`config.mk`:
```
export PLATFORM = asap7
export DESIGN_NAME = led_pulse_array
export DESIGN_NICKNAME = d
export VERILOG_FILES = /design/src/rtl/led_pkg.sv /design/src/rtl/led_channel.sv /design/src/rtl/led_pulse_array.sv
export SDC_FILE = /design/constraint.sdc
export NUM_CORES = 1
export LEC_CHECK = 0
export BUFFER_PORTS_ARGS = -buffer_cell BUFx4_ASAP7_75t_R
export CORE_ASPECT_RATIO = 0.9
export CORE_MARGIN = 1.2
export CORE_UTILIZATION = 50
export CORNER = TC
export CTS_BUF_LIST = BUFx4_ASAP7_75t_R BUFx8_ASAP7_75t_R BUFx16f_ASAP7_75t_R
export DETAILED_ROUTE_END_ITERATION = 16
export MAX_ROUTING_LAYER = M5
export PLACE_DENSITY_LB_ADDON = 0.08
export SLEW_MARGIN = 0
export SYNTH_ARGS = -nofsm -noshare
export SYNTH_HDL_FRONTEND = slang
export SYNTH_HIERARCHICAL = 1
export SYNTH_MINIMUM_KEEP_SIZE = 0
export SYNTH_SLANG_ARGS = --single-unit
```
`constraint.sdc`:
```
# times in ps, capacitances in fF
create_clock -name CLK -period 1160 [get_ports CLK]
set_input_delay 174 -clock CLK [delete_from_list [all_inputs] [get_ports CLK]]
set_output_delay 174 -clock CLK [all_outputs]
set_load 0.5 [all_outputs]
```
`src/rtl/led_pkg.sv`:
```
// Shared types for the LED pulse array: mode encodings and the per-channel config record.
package led_pkg;

   typedef enum logic [1:0] {
      LED_OFF     = 2'd0,
      LED_ON      = 2'd1,
      LED_WIN     = 2'd2,
      LED_WIN_INV = 2'd3
   } led_mode_e;

   // Window bounds are carried at a fixed maximum width; channels compare
   // against a zero-extended counter, so unused upper bits stay zero.
   localparam int unsigned CFG_CNT_W = 32;

   typedef struct packed {
      led_mode_e              mode;
      logic [CFG_CNT_W-1:0]   win_start;
      logic [CFG_CNT_W-1:0]   win_end;
   } led_cfg_t;

   localparam led_cfg_t LED_CFG_RESET = '{mode: LED_OFF, win_start: '0, win_end: '0};

endpackage

```
`src/rtl/led_channel.sv`:
```
// One LED channel: double-buffered config (shadow -> active at wrap) and a registered LED bit.
module led_channel
   import led_pkg::*;
#(
   parameter int unsigned CNT_W = 4
) (
   input  logic             clk,
   input  logic             rst,
   input  logic [CNT_W-1:0] cnt,
   input  logic             wrap,
   input  logic             we,
   input  led_cfg_t         cfg,
   output logic             led,
   output logic             pending
);

   led_cfg_t             shadow_q, shadow_d;
   led_cfg_t             active_q, active_d;
   logic                 pending_q, pending_d;
   logic                 led_q, led_d;
   logic                 in_win;
   logic [CFG_CNT_W-1:0] cnt_ext;

   assign cnt_ext = CFG_CNT_W'(cnt);

   always_comb begin
      shadow_d  = shadow_q;
      active_d  = active_q;
      pending_d = pending_q;
      led_d     = 1'b0;
      // Promote before accepting a new write so a write in the wrap cycle waits a period.
      if (wrap && pending_q) begin
         active_d  = shadow_q;
         pending_d = 1'b0;
      end
      if (we) begin
         shadow_d  = cfg;
         pending_d = 1'b1;
      end
      in_win = (cnt_ext >= active_q.win_start) && (cnt_ext <= active_q.win_end);
      unique case (active_q.mode)
         LED_OFF:     led_d = 1'b0;
         LED_ON:      led_d = 1'b1;
         LED_WIN:     led_d = in_win;
         LED_WIN_INV: led_d = !in_win;
         default:     led_d = 1'b0;
      endcase
   end

   always_ff @(posedge clk or posedge rst) begin
      if (rst) begin
         shadow_q  <= LED_CFG_RESET;
         active_q  <= LED_CFG_RESET;
         pending_q <= 1'b0;
         led_q     <= 1'b0;
      end else begin
         shadow_q  <= shadow_d;
         active_q  <= active_d;
         pending_q <= pending_d;
         led_q     <= led_d;
      end
   end

   assign led     = led_q;
   assign pending = pending_q;

endmodule

```
`src/rtl/led_pulse_array.sv`:
```
// N_CH LED outputs driven from one shared period counter, each with its own on-window and mode.
module led_pulse_array
   import led_pkg::*;
#(
   parameter  int unsigned PERIOD_CYC = 5_000_000,
   parameter  int unsigned N_CH       = 4,
   parameter  int unsigned CNT_W      = $clog2(PERIOD_CYC),
   localparam int unsigned CH_W       = (N_CH > 1) ? $clog2(N_CH) : 1
) (
   input  logic             CLK,
   input  logic             RST,
   input  logic             cfg_we,
   input  logic [CH_W-1:0]  cfg_ch,
   input  logic [1:0]       cfg_mode,
   input  logic [CNT_W-1:0] cfg_start,
   input  logic [CNT_W-1:0] cfg_end,
   output logic [N_CH-1:0]  cfg_pending,
   output logic             period_tick,
   output logic [N_CH-1:0]  LED_Out
);

   logic [CNT_W-1:0] cnt_q, cnt_d;
   logic             tick_q;
   logic             wrap;
   logic [N_CH-1:0]  ch_we;
   led_cfg_t         cfg_in;

   assign wrap  = (cnt_q == CNT_W'(PERIOD_CYC - 1));
   assign cnt_d = wrap ? '0 : cnt_q + CNT_W'(1);

   always_ff @(posedge CLK or posedge RST) begin
      if (RST) begin
         cnt_q  <= '0;
         tick_q <= 1'b0;
      end else begin
         cnt_q  <= cnt_d;
         tick_q <= wrap;
      end
   end

   assign period_tick = tick_q;

   assign cfg_in = '{
      mode:      led_mode_e'(cfg_mode),
      win_start: CFG_CNT_W'(cfg_start),
      win_end:   CFG_CNT_W'(cfg_end)
   };

   // Indices >= N_CH match no channel, so such writes are dropped.
   for (genvar i = 0; i < N_CH; i++) begin : g_ch
      assign ch_we[i] = cfg_we && (cfg_ch == CH_W'(i));

      led_channel #(
         .CNT_W (CNT_W)
      ) u_ch (
         .clk     (CLK),
         .rst     (RST),
         .cnt     (cnt_q),
         .wrap    (wrap),
         .we      (ch_we[i]),
         .cfg     (cfg_in),
         .led     (LED_Out[i]),
         .pending (cfg_pending[i])
      );
   end

endmodule

```
-- Word-level counts from Yosys, hierarchy flattened
Index checks and enable logic that the tools add are counted.
- register bits: 416
- bits of input ports: 53
- output and inout port bits: 9
- word-level logic and storage cells: 97
- add/subtract/negate cells: 1
- order comparisons: 8
- eq/ne operators: 16
- multiplexer cells: 13
- reductions and logical operators: 25
- operators with widths (operator ; count):
    $ge A23 B23 Y1 ; 4
    $le A23 B23 Y1 ; 4
    $add A23 B1 Y23 const B ; 1
    $eq A23 B23 Y1 const B ; 1
    $mux W23 ; 1
    $eq A2 B2 Y1 const B ; 10
    $pmux W1 S4 ; 4
    $logic_and A1 B1 Y1 ; 12
    $eq A2 B1 Y1 const B ; 5
    $logic_not A2 Y1 ; 5
    $mux W1 ; 8
    $reduce_bool A2 Y1 ; 4
    $logic_not A1 Y1 ; 4

-- Longest topological paths before layout
Gate-level depths: netlist (run 1).
- word-level depth: 4
- depth in mapped cells: 8
- gate-level depth less buffers: 8

-- By module
The synthesis (run 1) kept the hierarchy.
- by module, submodules not included (module ; times used ; cells an instance ; area each (um^2) ; sequential area each (um^2)):
    led_channel ; 4 ; 572 ; 96.301 ; 50.797
    led_pulse_array ; 1 ; 121 ; 17.904 ; 9.098

-- Worst setup path after synthesis (run 1)
OpenSTA, ideal clock, no wires.
- path type: reg2reg
- start: reg cnt_q[15]
- end: reg g_ch[0].u_ch/active_q[0] (netlist bit)
- setup time: 25.8 ps
- data arrival time: 467.8 ps
- required time: 1134.2 ps
- path slack: 666.4 ps
- stages on the path, launching flop included: 9
- buffers on the path: 2
- clock period less this slack: 493.6 ps
- cells stage by stage: DFFASRHQNx1 INVx1 OR5x1 OR4x2 INVx1 NAND2x1 BUFx2 BUFx2 AOI21x1
- longest elaborated chain between the ends: 2
- ends and longest elaborated chain (what ; line ; RTL):
    from (decl) ; led_pulse_array.sv:22 ; logic [CNT_W-1:0] cnt_q, cnt_d;
    from (signal assigned) ; led_pulse_array.sv:36 ; cnt_q <= cnt_d;
    $eq A23 B23 Y1 ; led_pulse_array.sv:28 ; assign wrap = (cnt_q == CNT_W'(PERIOD_CYC - 1));
    named net wrap ; led_pulse_array.sv:24 ; logic wrap;
    $logic_and A1 B1 Y1 ; led_channel.sv:32 ; if (wrap && pending_q) begin
    to (signal assigned) ; led_channel.sv:58 ; active_q <= active_d;
    to (decl) ; led_channel.sv:18 ; led_cfg_t active_q, active_d;
The timed path passes the listed nets, and every way through them passes these cells.
A chain may end at the register's enable or synchronous reset.

-- Worst setup path in the final report (run 1)
Ends and elaborated chain as after synthesis.

==> impl_metrics.env, run 1 <==
export IMPL_grt_max_degree=128
export IMPL_ios=62
export IMPL_clock_latency_ps=110
export IMPL_power_mw=1.02
export IMPL_async_flop_share_pct=100
export IMPL_cts_buffers=31
export IMPL_synth_cells=2409
export IMPL_p_per_area_nw_per_um2=2270
export IMPL_synth_xor_area_share_pct=5.15
export IMPL_clock_sinks=560
export IMPL_fp_coreArea_sq_um=798
export IMPL_setup_slack_ps=477
export IMPL_grt_use_total_pct=14.6
export IMPL_stdcell_count=3278
export IMPL_synth_fa_ha_area_share_pct=0.911
export IMPL_firstDrtPassIters=4
export IMPL_synth_area_sq_um=403
export IMPL_synth_simple_gate_area_share_pct=16.8
export IMPL_required_ps=1241
export IMPL_relSlewSlack_pct=3.73
export IMPL_m4_length_um=942
export IMPL_overflow=0
export IMPL_final_min_clock_period_ps=683
export IMPL_reg2reg_depth=8
export IMPL_ys_flop_type="DFFASRHQNx1"
export IMPL_synth_cell_type_count=38
export IMPL_path_clk_slew_ps=19
export IMPL_cap_violations=0
export IMPL_synth_seq_cells=560
export IMPL_rsz0062_at_grt="no"
export IMPL_finalSetupViolCount=0
export IMPL_drv_slew=0
export IMPL_fin_skew_ps=16.5
export IMPL_wire_per_inst_um=2.73
export IMPL_drt_wl_total_mm=8.96
export IMPL_preCtsSetupSlack_ps=533
export IMPL_vias_per_cell=7.95
export IMPL_placed_cells=3224
export IMPL_critPathKind="flop to flop"
export IMPL_status="complete, no violations"
export IMPL_ys_warn_count=36
export IMPL_gp_congestion=0.622
export IMPL_initial_utilization_pct=50.5
export IMPL_n_antenna_cell=0
export IMPL_hold_viol_final=0
export IMPL_start_kind="flop"
export IMPL_dpl_hpwl_mm=5.93
export IMPL_seq_area_frac_synth_pct=52.7
export IMPL_min_path_cells=1
export IMPL_hold_path_class="flop to flop"
export IMPL_first_global_vias=23200
export IMPL_drcViolationCount=0
export IMPL_cts_tree="built"
export IMPL_r2r_start="cnt_q[15]"
export IMPL_via_count=26000
export IMPL_tightest_slew_ps=308
export IMPL_fmax_ghz=1.47
export IMPL_first_iter_violations=746
export IMPL_drive_above_1_share_pct=23.4
export IMPL_die_y_um=29.3
export IMPL_m2_length_mm=3.49
export IMPL_finalCritPeriodShare_pct=58.8
export IMPL_htreeDepth=1
export IMPL_grt_pass1_wl_mm=13.6
export IMPL_crit_arrival_ps=763
export IMPL_synth_compound_area_share_pct=21.3
export IMPL_synth_comb_area_leader="compound AO/OA/AOI/OAI gates"
export IMPL_hold_ws_ps=56.4
export IMPL_postCtsSetupBuffers=0
export IMPL_layout_common_cells="DFFASRHQNx1, TIEHIx1, NAND2x1"
export IMPL_die_w_um=32.3
export IMPL_irDropWorstVdd_v=0.00146
export IMPL_route_m3_wl_mm=4.33
export IMPL_die_area_sq_um=948
export IMPL_hold_start="g_ch[3].u_ch/active_q[28]"
export IMPL_area_growth_pct=11.4
export IMPL_cp_end_kind="flop"
export IMPL_syn_area_per_cell_sq_um=0.167
export IMPL_clock_path_buffers=3
export IMPL_fp_row_count=99
export IMPL_cts_root_buf="BUFx8"
export IMPL_ant_nets=0
export IMPL_port_buffers=61
export IMPL_holdBufCountCts=0
export IMPL_fin_setup_tns_ps=0
export IMPL_nets=3062
export IMPL_critPathMaxFanout=108
export IMPL_p_leak_nw=348
export IMPL_crit_start="cnt_q[15]"
export IMPL_post_cts_resized=0
[cell families (layout without fill, tap and decap cells)]
group                    Yosys count  in the layout
other                              6            632
AO/OA/AOI/OAI                    746            746
XOR/XNOR                         127            127
AND/OR/NAND/NOR                  753            753
flip-flops                       560            560
adder cells (fa/ha/maj)           28             28
buffers and inverters            189            184
[per-stage QoR]
stage	cell area [sq um]	utilization (%)
2_1_floorplan	430	-
5_1_grt	449	56.3
4_1_cts	449	56.3
6_report	449	56.3
3_5_place_dp	437	54.7
3_3_place_gp	437	54.7
[synth_stat cells, types with 12 or more instances]
cell type	count	area (sq um)
AO22x1	40	5.25
OR3x1	14	1.22
AND4x1	44	4.49
OR2x2	24	2.10
OA22x2	12	1.75
AO211x2	12	2.80
NAND2x1	288	25.2
AND2x2	34	2.97
XOR2x2	85	13.6
OR4x1	13	1.33
BUFx2	140	10.2
DFFASRHQNx1	560	212
AO221x1	12	1.75
AND3x1	287	25.1
XNOR2x2	16	2.57
INVx1	48	2.10
AOI21x1	269	31.4
XNOR2x1	18	3.15
NOR2x1	17	1.49
OAI21x1	26	3.03
OA21x2	276	28.2
AOI22x1	12	1.75
MAJx2	28	3.67
OA211x2	54	6.30
AO21x1	25	2.19
[metal layers]
| layer | vias up | share of wire, % | global-route usage [%] |
|---|---|---|---|
| M3 | 1501 | 48 | 22.2 |
| M4 | 149 | 11 | 2.64 |
| M5 | 0 | 2.2 | 1.72 |
| M7 | - | 0 | - |
| M2 | 15400 | 39 | 28.7 |
| M6 | 0 | 0 | - |
| M1 | 9007 | - | - |
[final cells by class]
cell class	count	area, sq um
Fill cell	4035	349
Inverter	48	2.55
Tie cell	632	27.6
Timing Repair Buffer	82	8.76
Tap cell	248	7.23
Multi-Input combinational cell	1654	178
Sequential cell	560	212
Clock inverter	16	1.91
Clock buffer	38	10.5
[path summary, 6_finish.rpt]
path | end | slack, ps
max | g_ch[0].u_ch/active_q[0] | 477
max in group asynchronous | g_ch[1].u_ch/shadow_q[55] | 867
min in group asynchronous | g_ch[3].u_ch/led | 98
min reg2reg | g_ch[3].u_ch/active_q[28] | 56
min | g_ch[3].u_ch/active_q[28] | 56
max reg2reg | g_ch[0].u_ch/active_q[0] | 477
[state kept, by name (all words and copies together), names as in the netlist]
name and flops:
period_tick 1, g_ch.u_ch/active_q 264, cnt_q 23, g_ch.u_ch/pending 4, g_ch.u_ch/led 4, g_ch.u_ch/shadow_q 264
[critical path: stages, from the launching register on]
cell and delay [ps]:
DFFASRHQNx1 81, INVx1 96, OR5x1 74, OR4x2 64
INVx4 42, BUFx6f 48, NAND2x1 31, BUFx3 62
AOI21x1 28
[power by group]
group	switching, mW	total, mW	internal (mW)
logic	0.0634	0.121	0.0569
registers	0.0315	0.494	0.462
clock network	0.207	0.406	0.199
total	0.302	1.02	0.718
Power figures use the tool's default switching activity.
==> run 2: changes to the inputs <==
==> constraint.sdc (replaced) <==
# times in ps, capacitances in fF
create_clock -name CLK -period 657 [get_ports CLK]
set_input_delay 98.55 -clock CLK [delete_from_list [all_inputs] [get_ports CLK]]
set_output_delay 98.55 -clock CLK [all_outputs]
set_load 0.5 [all_outputs]
==> run 2 against run 1 <==
  * Cell count rose by 0.52%
  * Highest routed layer unchanged
  * Count of clock-buffer cells in the layout rose by 2
  * Largest cell class unchanged
  * Worst hold slack got worse by 32 ps
  * Largest power group unchanged
==> impl_metrics.env, run 2 (same netlist as run 1, synthesis figures left out) <==
export IMPL_p_per_area_nw_per_um2=4020
export IMPL_first_iter_violations=744
export IMPL_start_kind="flop"
export IMPL_firstDrtPassIters=4
export IMPL_grt_pass1_wl_mm=13.5
export IMPL_die_w_um=32.3
export IMPL_min_path_cells=2
export IMPL_fin_setup_tns_ps=0
export IMPL_hold_ws_ps=24.3
export IMPL_vias_per_cell=7.94
export IMPL_status="complete, no violations"
export IMPL_switching_share_pct=29.5
export IMPL_p_sw_mw=0.533
export IMPL_cts_root_buf="BUFx8"
export IMPL_nets=3076
export IMPL_required_ps=735
export IMPL_irDropWorstVdd_v=0.00238
export IMPL_p_int_mw=1.28
export IMPL_grt_max_degree=131
export IMPL_combPwrFrac_pct=11.8
export IMPL_rr_endpoint="g_ch[2].u_ch/active_q[9]"
export IMPL_drv_slew=0
export IMPL_rsz0062_at_grt="no"
export IMPL_hold_viol_final=0
export IMPL_fp_coreArea_sq_um=798
export IMPL_critPathMaxFanout=47
export IMPL_crit_arrival_ps=628
export IMPL_drcViolationCount=0
export IMPL_r2r_slack_ps=107
export IMPL_cp_end_kind="flop"
export IMPL_fin_skew_ps=13.5
export IMPL_p_leak_nw=353
export IMPL_finalCritPeriodShare_pct=83.7
export IMPL_clock_path_buffers=3
export IMPL_largest_registers="g_ch.u_ch/active_q (264), g_ch.u_ch/shadow_q (264), cnt_q (23)"
export IMPL_hold_start="cfg_start[16]"
export IMPL_ios=62
export IMPL_die_y_um=29.3
export IMPL_overflow=0
export IMPL_critPathKind="flop to flop"
export IMPL_initial_utilization_pct=50.5
export IMPL_htreeDepth=1
export IMPL_ant_nets=0
export IMPL_seqPwrFrac_pct=48.2
export IMPL_cts_tree="built"
export IMPL_cap_violations=0
export IMPL_hold_path_class="input pin to flop"
export IMPL_grt_use_total_pct=14.6
export IMPL_fp_row_count=99
export IMPL_first_global_vias=23200
export IMPL_post_cts_resized=0
export IMPL_postCtsSetupBuffers=0
export IMPL_path_clk_slew_ps=21
export IMPL_relSlewSlack_pct=20.1
export IMPL_n_antenna_cell=0
export IMPL_die_area_sq_um=948
export IMPL_area_growth_pct=11.8
export IMPL_drt_wl_total_mm=8.93
export IMPL_reg2reg_depth=7
export IMPL_final_min_clock_period_ps=550
export IMPL_port_buffers=61
export IMPL_clock_sinks=560
export IMPL_cts_buffers=31
export IMPL_holdBufCountCts=0
export IMPL_via_count=26200
export IMPL_gp_congestion=0.625
export IMPL_clock_latency_ps=108
export IMPL_pwr_share_clk_pct=40.0
export IMPL_layout_common_cells="DFFASRHQNx1, TIEHIx1, NAND2x1"
export IMPL_fmax_ghz=1.82
export IMPL_dpl_hpwl_mm=5.89
export IMPL_r2r_start="cnt_q[12]"
export IMPL_tightest_slew_ps=256
export IMPL_wire_per_inst_um=2.71
export IMPL_min_to="g_ch[3].u_ch/shadow_q[48]"
export IMPL_drive_above_1_share_pct=23.8
export IMPL_finalSetupViolCount=0
==> run 2: changes by cell type in the layout (fill, tap and decap cells not counted), sizes merged <==
cell     before  now
INV          62   65
BUF         120  136
CKINVDC       2    0
==> run 2: worst max path at each step <==
| stage | from | endpoint | cells past startpoint |
|---|---|---|---|
| floorplan | cnt_q[15] | g_ch[0].u_ch/active_q[0] | 8 |
| global placement | cnt_q[12] | g_ch[2].u_ch/active_q[9] | 7 |
| detailed placement | cnt_q[12] | g_ch[2].u_ch/active_q[11] | 7 |
| CTS | cnt_q[12] | g_ch[2].u_ch/active_q[1] | 7 |
| global route | cnt_q[12] | g_ch[2].u_ch/active_q[11] | 7 |
| finish | cnt_q[12] | g_ch[2].u_ch/active_q[9] | 7 |
==> run 2: metal layers <==
metal  vias to the layer above  wire [um]  track usage [%]
M1                        9033          -                -
M2                       15400       3460             28.8
M3                        1553       4280             22.2
M4                         132       1010             2.62
M5                           0        175             1.47
M6                           0          0                -
M7                           -          0                -
==> run 2: per-stage QoR <==
stage          worst slack (ps)  util [%]  power [mW]  instance area, sq um  instances
6_report                    107      56.4        1.81                   451       3295
4_1_cts                     144      56.4        1.82                   451       3295
3_5_place_dp                149      54.9        1.10                   438       3238
5_1_grt                    95.0      56.4        1.86                   451       3295
3_3_place_gp                158      54.9        1.10                   438       3238
2_1_floorplan               163         -        1.07                   430       3035
==> run 2: final cells by class <==
| type | instances | area, sq um |
|---|---|---|
| sequential | 560 | 212 |
| tap | 248 | 7.23 |
| timing repair buffer | 96 | 10.3 |
| inverter | 48 | 2.55 |
| clock buffer | 40 | 10.8 |
| fill | 4072 | 348 |
| multi-input combinational | 1654 | 178 |
| clock inverter | 17 | 1.59 |
| tie | 632 | 27.6 |
==> run 2: power groups by stage <==
stage	Combinational, mW	Sequential, mW	Clock [mW]
after floorplan	0.181	0.887	0
after global placement	0.208	0.890	0
after detailed placement	0.211	0.892	0
after CTS	0.212	0.873	0.730
after global routing	0.226	0.876	0.760
final	0.213	0.873	0.724
==> run 2: worst max-delay path: stages (launching register included) <==
cell         delay (ps)
DFFASRHQNx1          74
INVx1                76
OR5x1                71
OR4x2                63
INVx4                37
NAND2x1              29
BUFx6f               34
AOI21x1              34
==> run 3: changes to the inputs <==
==> constraint.sdc (replaced) <==
# times in ps, capacitances in fF
create_clock -name CLK -period 501 [get_ports CLK]
set_input_delay 75.15 -clock CLK [delete_from_list [all_inputs] [get_ports CLK]]
set_output_delay 75.15 -clock CLK [all_outputs]
set_load 0.5 [all_outputs]
==> run 3 against run 2 <==
  * Sequential cell count unchanged
  * Utilization up 0.70 points
  * Via count is 1.1% higher
  * Combinational power rose by 35%
  * Clock skew grew 0.13 ps
  * Global-route usage grew 0.15 points
  * Critical path type unchanged
  * Largest power group unchanged
  * Highest routed layer unchanged
==> impl_metrics.env, run 3 (same netlist as run 1, synthesis figures left out) <==
export IMPL_finalSetupViolCount=0
export IMPL_seqPwrFrac_pct=48.3
export IMPL_finalCritPeriodShare_pct=91.9
export IMPL_drcViolationCount=0
export IMPL_p_per_area_nw_per_um2=5190
export IMPL_layout_common_cells="DFFASRHQNx1, TIEHIx1, NAND2x1"
export IMPL_relSlewSlack_pct=22.7
export IMPL_p_int_mw=1.67
export IMPL_holdBufCountCts=24
export IMPL_cap_violations=0
export IMPL_ios=62
export IMPL_hold_ws_ps=5.58
export IMPL_gp_congestion=0.637
export IMPL_final_min_clock_period_ps=460
export IMPL_fillCellCount=4081
export IMPL_clock_path_buffers=3
export IMPL_die_w_um=32.3
export IMPL_cts_buffers=30
export IMPL_wire_per_inst_um=2.70
export IMPL_cts_tree="built"
export IMPL_clock_latency_ps=106
export IMPL_postCtsSetupBuffers=0
export IMPL_critPathMaxFanout=120
export IMPL_largest_registers="g_ch.u_ch/active_q (264), g_ch.u_ch/shadow_q (264), cnt_q (23)"
export IMPL_overflow=0
export IMPL_nets=3135
export IMPL_die_y_um=29.3
export IMPL_irDropWorstVdd_v=0.00334
export IMPL_grt_use_total_pct=14.8
export IMPL_grt_pass1_wl_mm=13.7
export IMPL_p_sw_mw=0.700
export IMPL_path_cells="INVx1, BUFx6f, OR5x1, OR4x2, INVx4, BUFx10, AND3x1, AOI21x1"
export IMPL_n_antenna_cell=0
export IMPL_rsz0062_at_grt="no"
export IMPL_switching_share_pct=29.6
export IMPL_drt_wl_total_mm=9.05
export IMPL_htreeDepth=1
export IMPL_cp_end_kind="flop"
export IMPL_worst_path_max_delay_cell="DFFASRHQNx1"
export IMPL_via_count=26500
export IMPL_power_mw=2.37
export IMPL_pwr_share_clk_pct=39.6
export IMPL_design_area_sq_um=456
export IMPL_preCtsSetupSlack_ps=76.2
export IMPL_status="complete, no violations"
export IMPL_port_buffers=61
export IMPL_vias_per_cell=7.89
export IMPL_postLayoutCoreUtil_pct=57.1
export IMPL_fp_coreArea_sq_um=798
export IMPL_fmax_ghz=2.17
export IMPL_start_kind="flop"
export IMPL_area_growth_pct=13.2
export IMPL_critPathKind="flop to flop"
export IMPL_fin_skew_ps=13.7
export IMPL_place_area_sq_um=441
export IMPL_drive_above_1_share_pct=25.3
export IMPL_stdcell_count=3354
export IMPL_fp_row_count=99
export IMPL_cts_root_buf="BUFx8"
export IMPL_tightest_slew_ps=247
export IMPL_placed_cells=3266
export IMPL_hold_viol_final=0
export IMPL_fin_setup_tns_ps=0
export IMPL_reg2reg_depth=8
export IMPL_grt_max_degree=121
export IMPL_initial_utilization_pct=50.5
export IMPL_die_area_sq_um=948
export IMPL_dpl_hpwl_mm=6.15
export IMPL_first_iter_violations=631
export IMPL_cpPeakStageDelay_ps=80
export IMPL_combPwrFrac_pct=12.1
export IMPL_hold_path_class="input pin to flop"
export IMPL_required_ps=589
export IMPL_crit_arrival_ps=549
export IMPL_setup_slack_ps=40.5
export IMPL_path_clk_slew_ps=20
export IMPL_firstDrtPassIters=4
export IMPL_p_leak_nw=361
export IMPL_ant_nets=0
export IMPL_post_cts_resized=0
export IMPL_clock_sinks=560
export IMPL_first_global_vias=23200
export IMPL_min_path_cells=2
export IMPL_drv_slew=0
run 3: cell count changes in the layout (fill, tap and decap cells not counted), moves of 2 or more:
cell and delta:
BUFx10 -2, BUFx6f +12, CKINVDCx6p67 +2, INVx2 +3, BUFx3 +18, BUFx2 +32
run 3: worst paths after layout:
check	endpoint	slack (ps)	startpoint
max in group asynchronous	g_ch[1].u_ch/active_q[18]	320	RST
worst min register to register	g_ch[2].u_ch/led	51	g_ch[2].u_ch/active_q[64]
worst min-delay path	g_ch[3].u_ch/shadow_q[41]	6	cfg_start[9]
worst max register to register	g_ch[1].u_ch/active_q[15]	41	cnt_q[15]
min in group asynchronous	g_ch[2].u_ch/shadow_q[0]	17	RST
worst max-delay path	g_ch[1].u_ch/active_q[15]	41	cnt_q[15]
run 3: per-layer routing:
| layer | routed length [um] | part of all wire [%] | up-vias | GRT usage, % |
|---|---|---|---|---|
| M7 | 0 | 0 | - | - |
| M6 | 0 | 0 | 0 | - |
| M1 | - | - | 9155 | - |
| M5 | 159 | 1.8 | 0 | 1.33 |
| M4 | 910 | 10 | 122 | 1.95 |
| M2 | 3560 | 39 | 15600 | 29.8 |
| M3 | 4420 | 49 | 1535 | 22.6 |
run 3: power groups by stage:
stage / registers [mW] / logic (mW) / clock network (mW)
finish: 1.14 / 0.287 / 0.937
global route: 1.15 / 0.304 / 0.982
CTS: 1.14 / 0.284 / 0.945
detailed placement: 1.17 / 0.279 / 0
global placement: 1.17 / 0.275 / 0
floorplan: 1.16 / 0.237 / 0
run 3: critical path: cells and delay by family, from the launching register on:
kind	cells	cell delay (ps)
flip-flops	1	80
AND/OR/NAND/NOR	3	169
buffers and inverters	4	118
AO/OA/AOI/OAI	1	12
run 3: final cells by class:
class / instances / area, sq um / share of cell area (%)
flip-flops and latches: 560 / 212 / 46.5
tie cells: 632 / 27.6 / 6.06
repair buffers: 156 / 15.6 / 3.42
well taps: 248 / 7.23 / 1.59
multi-input cells: 1654 / 178 / 39.1
clock buffers: 38 / 10.5 / 2.30
clock inverters: 18 / 2.19 / 0.479
inverters: 48 / 2.55 / 0.559
